**src/rtl/ex_mem_stage_if.sv**
```systemverilog
// Execute-to-memory stage bus: upstream instruction handshake, downstream entry
// handshake, flush and branch resolution outputs.
interface ex_mem_stage_if #(
  parameter int N     = 32,
  parameter int REG_W = 5
);
  logic             in_valid;
  logic             in_ready;
  logic [N-1:0]     alu_result;
  logic             flag_cero;
  logic [N-1:0]     store_data;
  logic [REG_W-1:0] rd;
  logic             reg_write;
  logic             mem_write;
  logic             branch;
  logic             branch_ne;
  logic [N-1:0]     branch_target;
  logic             flush;
  logic             out_valid;
  logic             out_ready;
  logic [N-1:0]     out_alu_result;
  logic [N-1:0]     out_store_data;
  logic [REG_W-1:0] out_rd;
  logic             out_reg_write;
  logic             out_mem_write;
  logic             branch_taken;
  logic [N-1:0]     branch_pc;

  modport master (
    output in_valid, alu_result, flag_cero, store_data, rd, reg_write, mem_write,
           branch, branch_ne, branch_target, flush, out_ready,
    input  in_ready, out_valid, out_alu_result, out_store_data, out_rd,
           out_reg_write, out_mem_write, branch_taken, branch_pc
  );

  modport slave (
    input  in_valid, alu_result, flag_cero, store_data, rd, reg_write, mem_write,
           branch, branch_ne, branch_target, flush, out_ready,
    output in_ready, out_valid, out_alu_result, out_store_data, out_rd,
           out_reg_write, out_mem_write, branch_taken, branch_pc
  );
endinterface

```
**src/rtl/ex_mem_stage.sv**
```systemverilog
// EX/MEM pipeline register built as a 2-entry skid buffer with optional branch
// resolution, enabled by defining EX_MEM_BRANCH_RESOLVE_EN.
module ex_mem_stage #(
  parameter int N     = 32,
  parameter int REG_W = 5
) (
  input  logic           clk,
  input  logic           reset,
  ex_mem_stage_if.slave  bus,
  output logic [1:0]     o_dbg_state
);

  // Handshake: a side transfers on the clock edge where its valid and ready are
  // both 1; in_ready is registered, out_valid follows state, flush kills input.
  typedef enum logic [1:0] {
    S_EMPTY = 2'd0,
    S_ONE   = 2'd1,
    S_TWO   = 2'd2
  } state_t;

  typedef struct packed {
    logic [N-1:0]     alu_result;
    logic [N-1:0]     store_data;
    logic [REG_W-1:0] rd;
    logic             reg_write;
    logic             mem_write;
  } entry_t;

  state_t r_state;
  state_t w_state_nxt;
  entry_t r_main;
  entry_t r_skid;
  entry_t w_main_nxt;
  entry_t w_skid_nxt;
  entry_t w_in_entry;
  logic   r_in_ready;
  logic   w_in_fire;
  logic   w_out_fire;

  assign w_in_entry = {bus.alu_result, bus.store_data, bus.rd, bus.reg_write, bus.mem_write};
  assign w_in_fire  = bus.in_valid && r_in_ready && !bus.flush;
  assign w_out_fire = (r_state != S_EMPTY) && bus.out_ready;

  always_comb begin
    w_state_nxt = r_state;
    w_main_nxt  = r_main;
    w_skid_nxt  = r_skid;
    case (r_state)
      S_EMPTY: begin
        if (w_in_fire) begin
          w_state_nxt = S_ONE;
          w_main_nxt  = w_in_entry;
        end
      end
      S_ONE: begin
        if (w_in_fire && w_out_fire) begin
          w_main_nxt = w_in_entry;
        end else if (w_in_fire) begin
          w_state_nxt = S_TWO;
          w_skid_nxt  = w_in_entry;
        end else if (w_out_fire) begin
          w_state_nxt = S_EMPTY;
        end
      end
      S_TWO: begin
        if (w_out_fire) begin
          w_state_nxt = S_ONE;
          w_main_nxt  = r_skid;
        end
      end
      default: w_state_nxt = S_EMPTY;
    endcase
    // Any consumption this cycle has already happened; flush just drops the rest.
    if (bus.flush) begin
      w_state_nxt = S_EMPTY;
    end
  end

  always_ff @(posedge clk) begin
    if (reset) begin
      r_state    <= S_EMPTY;
      r_main     <= '0;
      r_skid     <= '0;
      r_in_ready <= 1'b1;
    end else begin
      r_state    <= w_state_nxt;
      r_main     <= w_main_nxt;
      r_skid     <= w_skid_nxt;
      r_in_ready <= (w_state_nxt != S_TWO);
    end
  end

  assign bus.in_ready       = r_in_ready;
  assign bus.out_valid      = (r_state != S_EMPTY);
  assign bus.out_alu_result = r_main.alu_result;
  assign bus.out_store_data = r_main.store_data;
  assign bus.out_rd         = r_main.rd;
  assign bus.out_reg_write  = r_main.reg_write;
  assign bus.out_mem_write  = r_main.mem_write;
  assign o_dbg_state        = r_state;

`ifdef EX_MEM_BRANCH_RESOLVE_EN
  logic         r_branch_taken;
  logic [N-1:0] r_branch_pc;
  logic         w_take;

  // BEQ takes on zero, BNE on non-zero.
  assign w_take = w_in_fire && bus.branch && (bus.flag_cero ^ bus.branch_ne);

  always_ff @(posedge clk) begin
    if (reset) begin
      r_branch_taken <= 1'b0;
      r_branch_pc    <= '0;
    end else begin
      r_branch_taken <= w_take;
      if (w_take) begin
        r_branch_pc <= bus.branch_target;
      end
    end
  end

  assign bus.branch_taken = r_branch_taken;
  assign bus.branch_pc    = r_branch_pc;
`else
  logic w_unused_branch;
  assign w_unused_branch  = ^{bus.branch, bus.branch_ne, bus.flag_cero, bus.branch_target};
  assign bus.branch_taken = 1'b0;
  assign bus.branch_pc    = '0;
`endif

endmodule

```
**src/flat_wrapper.sv**
```systemverilog
// flat-port wrapper written by rule: the top's interface ports become plain ports
module ex_mem_stage_flat 
#(
  parameter int N     = 32,
  parameter int REG_W = 5
)
  (clk, reset, o_dbg_state, bus_in_valid, bus_alu_result, bus_flag_cero, bus_store_data, bus_rd, bus_reg_write, bus_mem_write, bus_branch, bus_branch_ne, bus_branch_target, bus_flush, bus_out_ready, bus_in_ready, bus_out_valid, bus_out_alu_result, bus_out_store_data, bus_out_rd, bus_out_reg_write, bus_out_mem_write, bus_branch_taken, bus_branch_pc);
  ex_mem_stage_if #(.N(N), .REG_W(REG_W)) bus_i ();
  input  logic clk;
  input  logic reset;
  output logic [1:0] o_dbg_state;
  input wire logic [$bits(bus_i.in_valid)-1:0] bus_in_valid;
  input wire logic [$bits(bus_i.alu_result)-1:0] bus_alu_result;
  input wire logic [$bits(bus_i.flag_cero)-1:0] bus_flag_cero;
  input wire logic [$bits(bus_i.store_data)-1:0] bus_store_data;
  input wire logic [$bits(bus_i.rd)-1:0] bus_rd;
  input wire logic [$bits(bus_i.reg_write)-1:0] bus_reg_write;
  input wire logic [$bits(bus_i.mem_write)-1:0] bus_mem_write;
  input wire logic [$bits(bus_i.branch)-1:0] bus_branch;
  input wire logic [$bits(bus_i.branch_ne)-1:0] bus_branch_ne;
  input wire logic [$bits(bus_i.branch_target)-1:0] bus_branch_target;
  input wire logic [$bits(bus_i.flush)-1:0] bus_flush;
  input wire logic [$bits(bus_i.out_ready)-1:0] bus_out_ready;
  output wire logic [$bits(bus_i.in_ready)-1:0] bus_in_ready;
  output wire logic [$bits(bus_i.out_valid)-1:0] bus_out_valid;
  output wire logic [$bits(bus_i.out_alu_result)-1:0] bus_out_alu_result;
  output wire logic [$bits(bus_i.out_store_data)-1:0] bus_out_store_data;
  output wire logic [$bits(bus_i.out_rd)-1:0] bus_out_rd;
  output wire logic [$bits(bus_i.out_reg_write)-1:0] bus_out_reg_write;
  output wire logic [$bits(bus_i.out_mem_write)-1:0] bus_out_mem_write;
  output wire logic [$bits(bus_i.branch_taken)-1:0] bus_branch_taken;
  output wire logic [$bits(bus_i.branch_pc)-1:0] bus_branch_pc;
  assign bus_i.in_valid = bus_in_valid;
  assign bus_i.alu_result = bus_alu_result;
  assign bus_i.flag_cero = bus_flag_cero;
  assign bus_i.store_data = bus_store_data;
  assign bus_i.rd = bus_rd;
  assign bus_i.reg_write = bus_reg_write;
  assign bus_i.mem_write = bus_mem_write;
  assign bus_i.branch = bus_branch;
  assign bus_i.branch_ne = bus_branch_ne;
  assign bus_i.branch_target = bus_branch_target;
  assign bus_i.flush = bus_flush;
  assign bus_i.out_ready = bus_out_ready;
  assign bus_in_ready = bus_i.in_ready;
  assign bus_out_valid = bus_i.out_valid;
  assign bus_out_alu_result = bus_i.out_alu_result;
  assign bus_out_store_data = bus_i.out_store_data;
  assign bus_out_rd = bus_i.out_rd;
  assign bus_out_reg_write = bus_i.out_reg_write;
  assign bus_out_mem_write = bus_i.out_mem_write;
  assign bus_branch_taken = bus_i.branch_taken;
  assign bus_branch_pc = bus_i.branch_pc;
  ex_mem_stage #(.N(N), .REG_W(REG_W)) u_core (.clk(clk), .reset(reset), .bus(bus_i), .o_dbg_state(o_dbg_state));
endmodule
```
**config.mk**
```make
export PLATFORM = ihp-sg13g2
export DESIGN_NAME = ex_mem_stage_flat
export DESIGN_NICKNAME = d
export VERILOG_FILES = /design/src/rtl/ex_mem_stage_if.sv /design/src/rtl/ex_mem_stage.sv /design/src/flat_wrapper.sv
export SDC_FILE = /design/constraint.sdc
export NUM_CORES = 1
export LEC_CHECK = 0
export ABC_CLOCK_PERIOD_IN_PS = 1300
export BUFFER_PORTS_ARGS = -buffer_cell sg13g2_buf_4
export CORE_MARGIN = 20
export CORE_UTILIZATION = 40
export DETAILED_ROUTE_END_ITERATION = 10
export PLACE_DENSITY_LB_ADDON = 0.12
export SETUP_SLACK_MARGIN = 0.4
export SLEW_MARGIN = 20
export SYNTH_ARGS = -nofsm -noshare
export SYNTH_HDL_FRONTEND = slang
export SYNTH_SLANG_ARGS = --single-unit
```
**constraint.sdc**
```tcl
create_clock -name clk -period 1.3 [get_ports clk]
set_input_delay 0.065 -clock clk [delete_from_list [all_inputs] [get_ports clk]]
set_output_delay 0.065 -clock clk [all_outputs]
set_load 0.05 [all_outputs]
```
==> results of run 1 <==
==> path summary, 6_finish.rpt <==
check / from / endpoint / slack, ns / cells after the start
max: u_core.o_dbg_state[1] / u_core.bus.out_alu_result[14] / 0.13 / 8
min: bus_out_ready / u_core.o_dbg_state[1] / 0.03 / 4
max reg2reg: u_core.o_dbg_state[1] / u_core.bus.out_alu_result[14] / 0.13 / 8
min reg2reg: u_core.bus.out_alu_result[4] / u_core.bus.out_alu_result[4] / 0.29 / 2
==> sequential cells by signal (all words and copies together), names as in the netlist <==
signal / flops
u_core.bus.out_reg_write: 1
u_core.r_skid: 71
u_core.bus.out_mem_write: 1
u_core.bus.out_alu_result: 32
u_core.o_dbg_state: 2
u_core.bus.out_rd: 5
u_core.bus.out_store_data: 32
u_core.bus.in_ready: 1
==> through the flow <==
step           instance area [sq um]  hold slack, ns  total power (W)  setup slack [ns]  utilization, %
2_1_floorplan                  14200           0.174          0.00720             0.153               -
3_3_place_gp                   16000           0.245          0.00763            0.0784            51.6
3_5_place_dp                   16000           0.247          0.00764            0.0672            51.6
4_1_cts                        19200          0.0117           0.0131             0.168            61.9
5_1_grt                        19400          0.0305           0.0135            0.0680            62.8
6_report                       19400          0.0303           0.0130             0.131            62.8
==> layer usage <==
metal / GRT usage, % / part of all wire, % / up-vias
Metal1: - / - / 3116
Metal2: 18.4 / 55 / 2371
Metal3: 11.9 / 44 / 33
Metal4: 0.138 / 1.2 / 0
Metal5: 0 / 0 / -
==> worst max-delay path: cells and delay by family (launching register included) <==
| kind | cells | cell delay [ns] |
|---|---|---|
| AO/OA/AOI/OAI | 3 | 0.34 |
| buffers and inverters | 4 | 0.37 |
| flip-flops | 1 | 0.18 |
| AND/OR/NAND/NOR | 1 | 0.13 |
==> cell usage in the layout (no fill, tap or decap), drive strengths merged, types with 2 or more instances in the layout <==
cell | synthesis | routed
a221oi | 71 | 71
inv | 146 | 161
and2 | 71 | 71
tielo | 1 | 33
nor3 | 2 | 2
nor2 | 2 | 2
mux2 | 72 | 72
dfrbpq | 145 | 145
nand2 | 3 | 3
nor2b | 2 | 2
o21ai | 74 | 74
dlygate4sd3 | 0 | 73
a22oi | 2 | 2
tiehi | 1 | 145
buf | 74 | 302
==> where the power goes <==
part           switching [W]  total [W]  internal [W]
Sequential         0.0000728    0.00637       0.00629
Combinational       0.000810    0.00142      0.000611
Clock                0.00158    0.00526       0.00368
==> layout make-up <==
class                           count  area share, %
Sequential cell                   145           36.6
Timing Repair Buffer              326           25.0
Multi-Input combinational cell    302           19.5
Clock buffer                       49           7.74
Tie cell                          178           6.65
Inverter                          146           4.11
Clock inverter                     15          0.420
==> cells by family after synthesis <==
| logic type | after synthesis |
|---|---|
| AND/OR/NAND/NOR | 83 |
| multiplexers | 72 |
| other | 2 |
| AO/OA/AOI/OAI | 147 |
| buffers and inverters | 227 |
| flip-flops | 145 |
==> what timing repair did <==
action | 4_1_cts | 5_1_grt
hold endpoints to repair | 145 | 0
hold buffers | 73 | 0
resized for setup | 46 | 19
endpoints found under the setup margin | 145 | 146
pin swaps | 15 | 6
setup buffers | 9 | 9
==> run metrics, run 1 <==
CP endpoint kind=register; Die Height=218 microns; fillcell total=1522; Netlist cell types=25; Post-Syn Instances=676; Metal3 WL=11.7 mm; crit-path most repeated cell=buf_8; clock slew at reported path FFs=0.02 ns; Remaining DRCs=0; CP cell instances=or2_1 > buf_1 > o21ai_1 > a22oi_1 > buf_2 > buf_8 > buf_8 > a221oi_1; core region area=31000 sq um; DRT Metal2 WL=14.5 mm; H-tree levels=5; Syn-to-layout area delta=52.8%; min Tclk post-route=1.17 ns; CTS tree=done; Pleak=901 nW; VDD IR max=16800 uV; Initial Util=41.1%; crit path DAT=1.38 ns; GR Overflow Total=0; CTS Sinks=145; gpl congestion=0.547; multiplexer share of the synthesized area=10.3%; multi-input logic area=3800 sq um; vias in the first global route=6172; simple-gate share of the synthesized area=5.98%; drt pass-1 iters=4; Post-Route WL=26.6 mm; Total GRT Usage=7.43%; TritonCTS buffer count=49; Post-Layout Cell Count=1161; largest net degree at the start of global routing=17; xor/xnor share of the synthesized area=0%; RSZ-0062 raised after global routing=true; area of the mapped netlist=12700 sq um; setup TNS=0 ns; area share of the largest cell type after synthesis=55.8%; Post-synth top cells=dfrbpq_1, inv_1, o21ai_1; antenna cells=0; Final #Nets=1259; Via Count=5520; Clk Latency, worst-skew pair=0.37 ns; IO Pins=219; Worst Path Max Fanout=5; critical path's largest stage delay=0.18 ns; Compound-Gate Fraction of Synth Area=13.6%; failing checks=fanout limit; PortBufs=150; Final HPWL DP=19.7 mm; Core Rows=46; top cells by area, synth=dfrbpq_1, mux2_1, a221oi_1, inv_1, o21ai_1; placed insts=1006; Synth warnings=1; Max Clock Skew=0.00436 ns; Final setup viols=0; wire length on Metal4=323 microns; Clock Path Buffers=3; Max-Cap Viols=0; Hold Crit Class=in2reg; Synth Flop Type=dfrbpq_1; register area=7110 sq um; Worst Path Required=1.51 ns; Worst Setup Start Kind=register; synthesized flop and latch total=145; WL/cell=22.9 microns; run status=complete, but fails checks; DR iter-0 viols=166; Final Slew Violations=0; global-route wire length before repair=40.8 mm; initial antenna violation count=0; Root Buffer=buf_8; Fin. Hold Viols=0; die area=47700 sq um; Antenna Nets Post-Route=0; CP Class=reg2reg; CP max-delay cell=dfrbpq_2; Slew @ Worst Pin=0.220 ns; vias per inst=4.75; max-fanout violation count=1; largest family of logic cells by synthesized area=buffers and inverters; share of layout cells above drive strength 1=22.5%; Fmax=856 MHz; fin crit share=89.9%; pwr dens=671 nW/um^2; post-synthesis sequential area ratio=55.8%; Tap Cells=0; Syn Area/Cell=18.8 sq um; Slew headroom=91.2%; die extent in x=218 microns; top cell type by total area after synthesis=dfrbpq_1
Power figures use the tool's default switching activity.
==> inputs of run 2 (changes only) <==
--- a/config.mk
+++ b/config.mk
@@ -6,11 +6,12 @@
 export NUM_CORES = 1
 export LEC_CHECK = 0
 export ABC_CLOCK_PERIOD_IN_PS = 1300
-export BUFFER_PORTS_ARGS = -buffer_cell sg13g2_buf_4
+export BUFFER_PORTS_ARGS = -buffer_cell sg13g2_buf_2
 export CORE_MARGIN = 20
 export CORE_UTILIZATION = 40
 export DETAILED_ROUTE_END_ITERATION = 10
 export PLACE_DENSITY_LB_ADDON = 0.12
+export REMOVE_ABC_BUFFERS = 1
 export SETUP_SLACK_MARGIN = 0.4
 export SLEW_MARGIN = 20
 export SYNTH_ARGS = -nofsm -noshare
==> run 2 against run 1 <==
Clock power is essentially flat. Highest routed layer unchanged. Power decreased by 0.23%. Critical path type unchanged. Routed wire length increased by 1.2%. The run still ends with fanout limit unresolved.
==> run metrics, run 2 (same netlist as run 1, synthesis figures left out) <==
run status=complete, but fails checks (unchanged); failing checks=fanout limit (unchanged); core region area=31000 sq um (unchanged); Core Rows=46 (unchanged); antenna cells=0 (unchanged); fin crit share=94.0% (was 89.9%); most frequent cells in the layout=buf_2, inv_1, dfrbpq_1, tiehi, o21ai_1 (was inv_1, buf_4, tiehi); crit path DAT=1.44 ns (was 1.38 ns); WHS=0.0225 ns (was 0.0303 ns); Clk Latency, worst-skew pair=0.37 ns (about the same); critical path's largest stage delay=0.17 ns (was 0.18 ns); WL/cell=23.2 microns (was 22.9 microns); Clock Path Buffers=3 (unchanged); Final HPWL DP=20.0 mm (was 19.7 mm); Antenna Nets Post-Route=0 (unchanged); Pleak=905 nW (was 901 nW); drt pass-1 iters=4 (unchanged); vias in the first global route=6325 (was 6172); Buf+Inv Stages, Crit Path=4 (unchanged); Hold Crit Class=in2reg (unchanged); Largest register FFs=71 (unchanged); CP Class=reg2reg (unchanged); initial antenna violation count=0 (unchanged); vias per inst=4.83 (was 4.75); Fin. Hold Viols=0 (unchanged); clock slew at reported path FFs=0.03 ns (was 0.02 ns); Remaining DRCs=0 (unchanged); Root Buffer=buf_8 (unchanged); gpl congestion=0.543 (was 0.547); IO Pins=219 (unchanged); largest net degree at the start of global routing=17 (unchanged); Placed Instance Area=15400 sq um (was 16000 sq um); Syn-to-layout area delta=50.5% (was 52.8%); CP max-delay cell=dfrbpq_1 (was dfrbpq_2); WP depth=8 (unchanged); die area=47700 sq um (unchanged); worst reg2reg endpoint=u_core.bus.out_alu_result[6] (was u_core.bus.out_alu_result[14]); Largest Register=u_core.r_skid (unchanged); CTS Sinks=145 (unchanged); Worst Setup Start Kind=register (unchanged); Final #Nets=1259 (unchanged); launch point of the worst path=u_core.o_dbg_state[1] (unchanged); PortBufs=150 (unchanged); Die Height=218 microns (unchanged); RSZ-0062 raised after global routing=true (unchanged); pwr dens=680 nW/um^2 (was 671 nW/um^2); cell family with most CP delay=buffers and inverters (unchanged); global-route wire length before repair=41.7 mm (was 40.8 mm); Via Count=5611 (was 5520); Fmax=819 MHz (was 856 MHz); Tap Cells=0 (unchanged); Max-Cap Viols=0 (unchanged); share of layout cells above drive strength 1=24.2% (was 22.5%); Max Clock Skew=0.00527 ns (was 0.00436 ns); Slew headroom=88.0% (was 91.2%); DR iter-0 viols=189 (was 166); VDD IR max=6630 uV (was 16800 uV); Final setup viols=0 (unchanged); reg2reg setup slack=0.08 ns (was 0.13 ns); cells on worst reg2reg path=8 (unchanged); Total GRT Usage=7.56% (was 7.43%); crit-path most repeated cell=buf_8 (unchanged); H-tree levels=5 (unchanged); Worst Path Max Fanout=8 (was 5); Final Slew Violations=0 (unchanged); fin area=19100 sq um (was 19400 sq um); TritonCTS buffer count=49 (unchanged); Critical Path Sink=u_core.bus.out_alu_result[6] (was u_core.bus.out_alu_result[14]); Slew @ Worst Pin=0.300 ns (was 0.220 ns); CP cell instances=or2_1 > buf_2 > o21ai_1 > a22oi_1 > buf_4 > buf_8 > buf_8 > a221oi_1 (was or2_1 > buf_1 > o21ai_1 > a22oi_1 > buf_2 > buf_8 > buf_8 > a221oi_1); CP endpoint kind=register (unchanged); Reg-to-Reg Start=u_core.o_dbg_state[1] (unchanged); CTS tree=done (unchanged); max-fanout violation count=1 (unchanged); min Tclk post-route=1.22 ns (was 1.17 ns); Worst Path Required=1.52 ns (was 1.51 ns); die extent in x=218 microns (unchanged); most common cell after layout, fill and taps aside=buf_2 (was inv_1); GR Overflow Total=0 (unchanged); Initial Util=41.1% (unchanged); Post-Route WL=26.9 mm (was 26.6 mm)
==> run 2: how the worst min path moves through the flow <==
stage | startpoint | to | slack, ns | cells after the start
after detailed placement | bus_store_data[10] | u_core.bus.out_store_data[10] | 0.25 | 3
after global routing | bus_out_ready | u_core.o_dbg_state[1] | 0.04 | 4
after floorplan | bus_alu_result[0] | u_core.bus.out_alu_result[0] | 0.18 | 2
final | bus_out_ready | u_core.o_dbg_state[1] | 0.02 | 4
after CTS | bus_out_ready | u_core.o_dbg_state[1] | 0.01 | 4
after global placement | bus_store_data[23] | u_core.bus.out_store_data[23] | 0.25 | 3
==> run 2: per-stage QoR <==
| step | worst slack (ns) | TNS [ns] | util (%) | total power (W) | instances |
|---|---|---|---|---|---|
| 3_3_place_gp | 0.0606 | 0 | 49.8 | 0.00752 | 1014 |
| 2_1_floorplan | -2.17 | -277.00 | - | 0.00712 | 771 |
| 6_report | 0.0783 | 0 | 61.8 | 0.0130 | 1161 |
| 5_1_grt | 0.0125 | 0 | 61.8 | 0.0135 | 1161 |
| 4_1_cts | 0.160 | 0 | 61.1 | 0.0130 | 1160 |
| 3_5_place_dp | 0.0393 | 0 | 49.8 | 0.00753 | 1014 |
==> run 2: worst reg2reg max path, delay by kind of cell (launching register included) <==
family                 cells  stage delay (ns)
AND/OR/NAND/NOR            1             0.12
buffers and inverters      4             0.40
AO/OA/AOI/OAI              3             0.39
flip-flops                 1             0.17
==> run 2: area by class of cell <==
| cell class | instances | area, sq um |
|---|---|---|
| Multi-Input combinational cell | 302 | 3800 |
| Sequential cell | 145 | 7100 |
| Clock inverter | 15 | 81.6 |
| Timing Repair Buffer | 326 | 4560 |
| Tie cell | 178 | 1290 |
| Fill cell | 1575 | 11800 |
| Inverter | 146 | 797 |
| Clock buffer | 49 | 1500 |
==> run 2: per-layer routing <==
| layer | routed length (microns) | up-vias | track usage [%] |
|---|---|---|---|
| Metal1 | - | 3120 | - |
| Metal2 | 14600 | 2466 | 18.2 |
| Metal3 | 12300 | 25 | 12.6 |
| Metal4 | 87 | 0 | 0 |
| Metal5 | 0 | - | 0 |
==> run 2: where the power goes <==
part / internal [W] / total, W / switching, W
logic: 0.000564 / 0.00139 / 0.000827
clock network: 0.00368 / 0.00527 / 0.00159
registers: 0.00629 / 0.00636 / 0.0000626
total: 0.0105 / 0.0130 / 0.00248
==> run 2: repair_timing <==
action	in CTS	in global routing
resized for setup	64	31
endpoints found under the hold margin	145	0
setup buffers	9	1
pin swaps	27	18
setup endpoints to repair	146	146
hold buffers	73	0
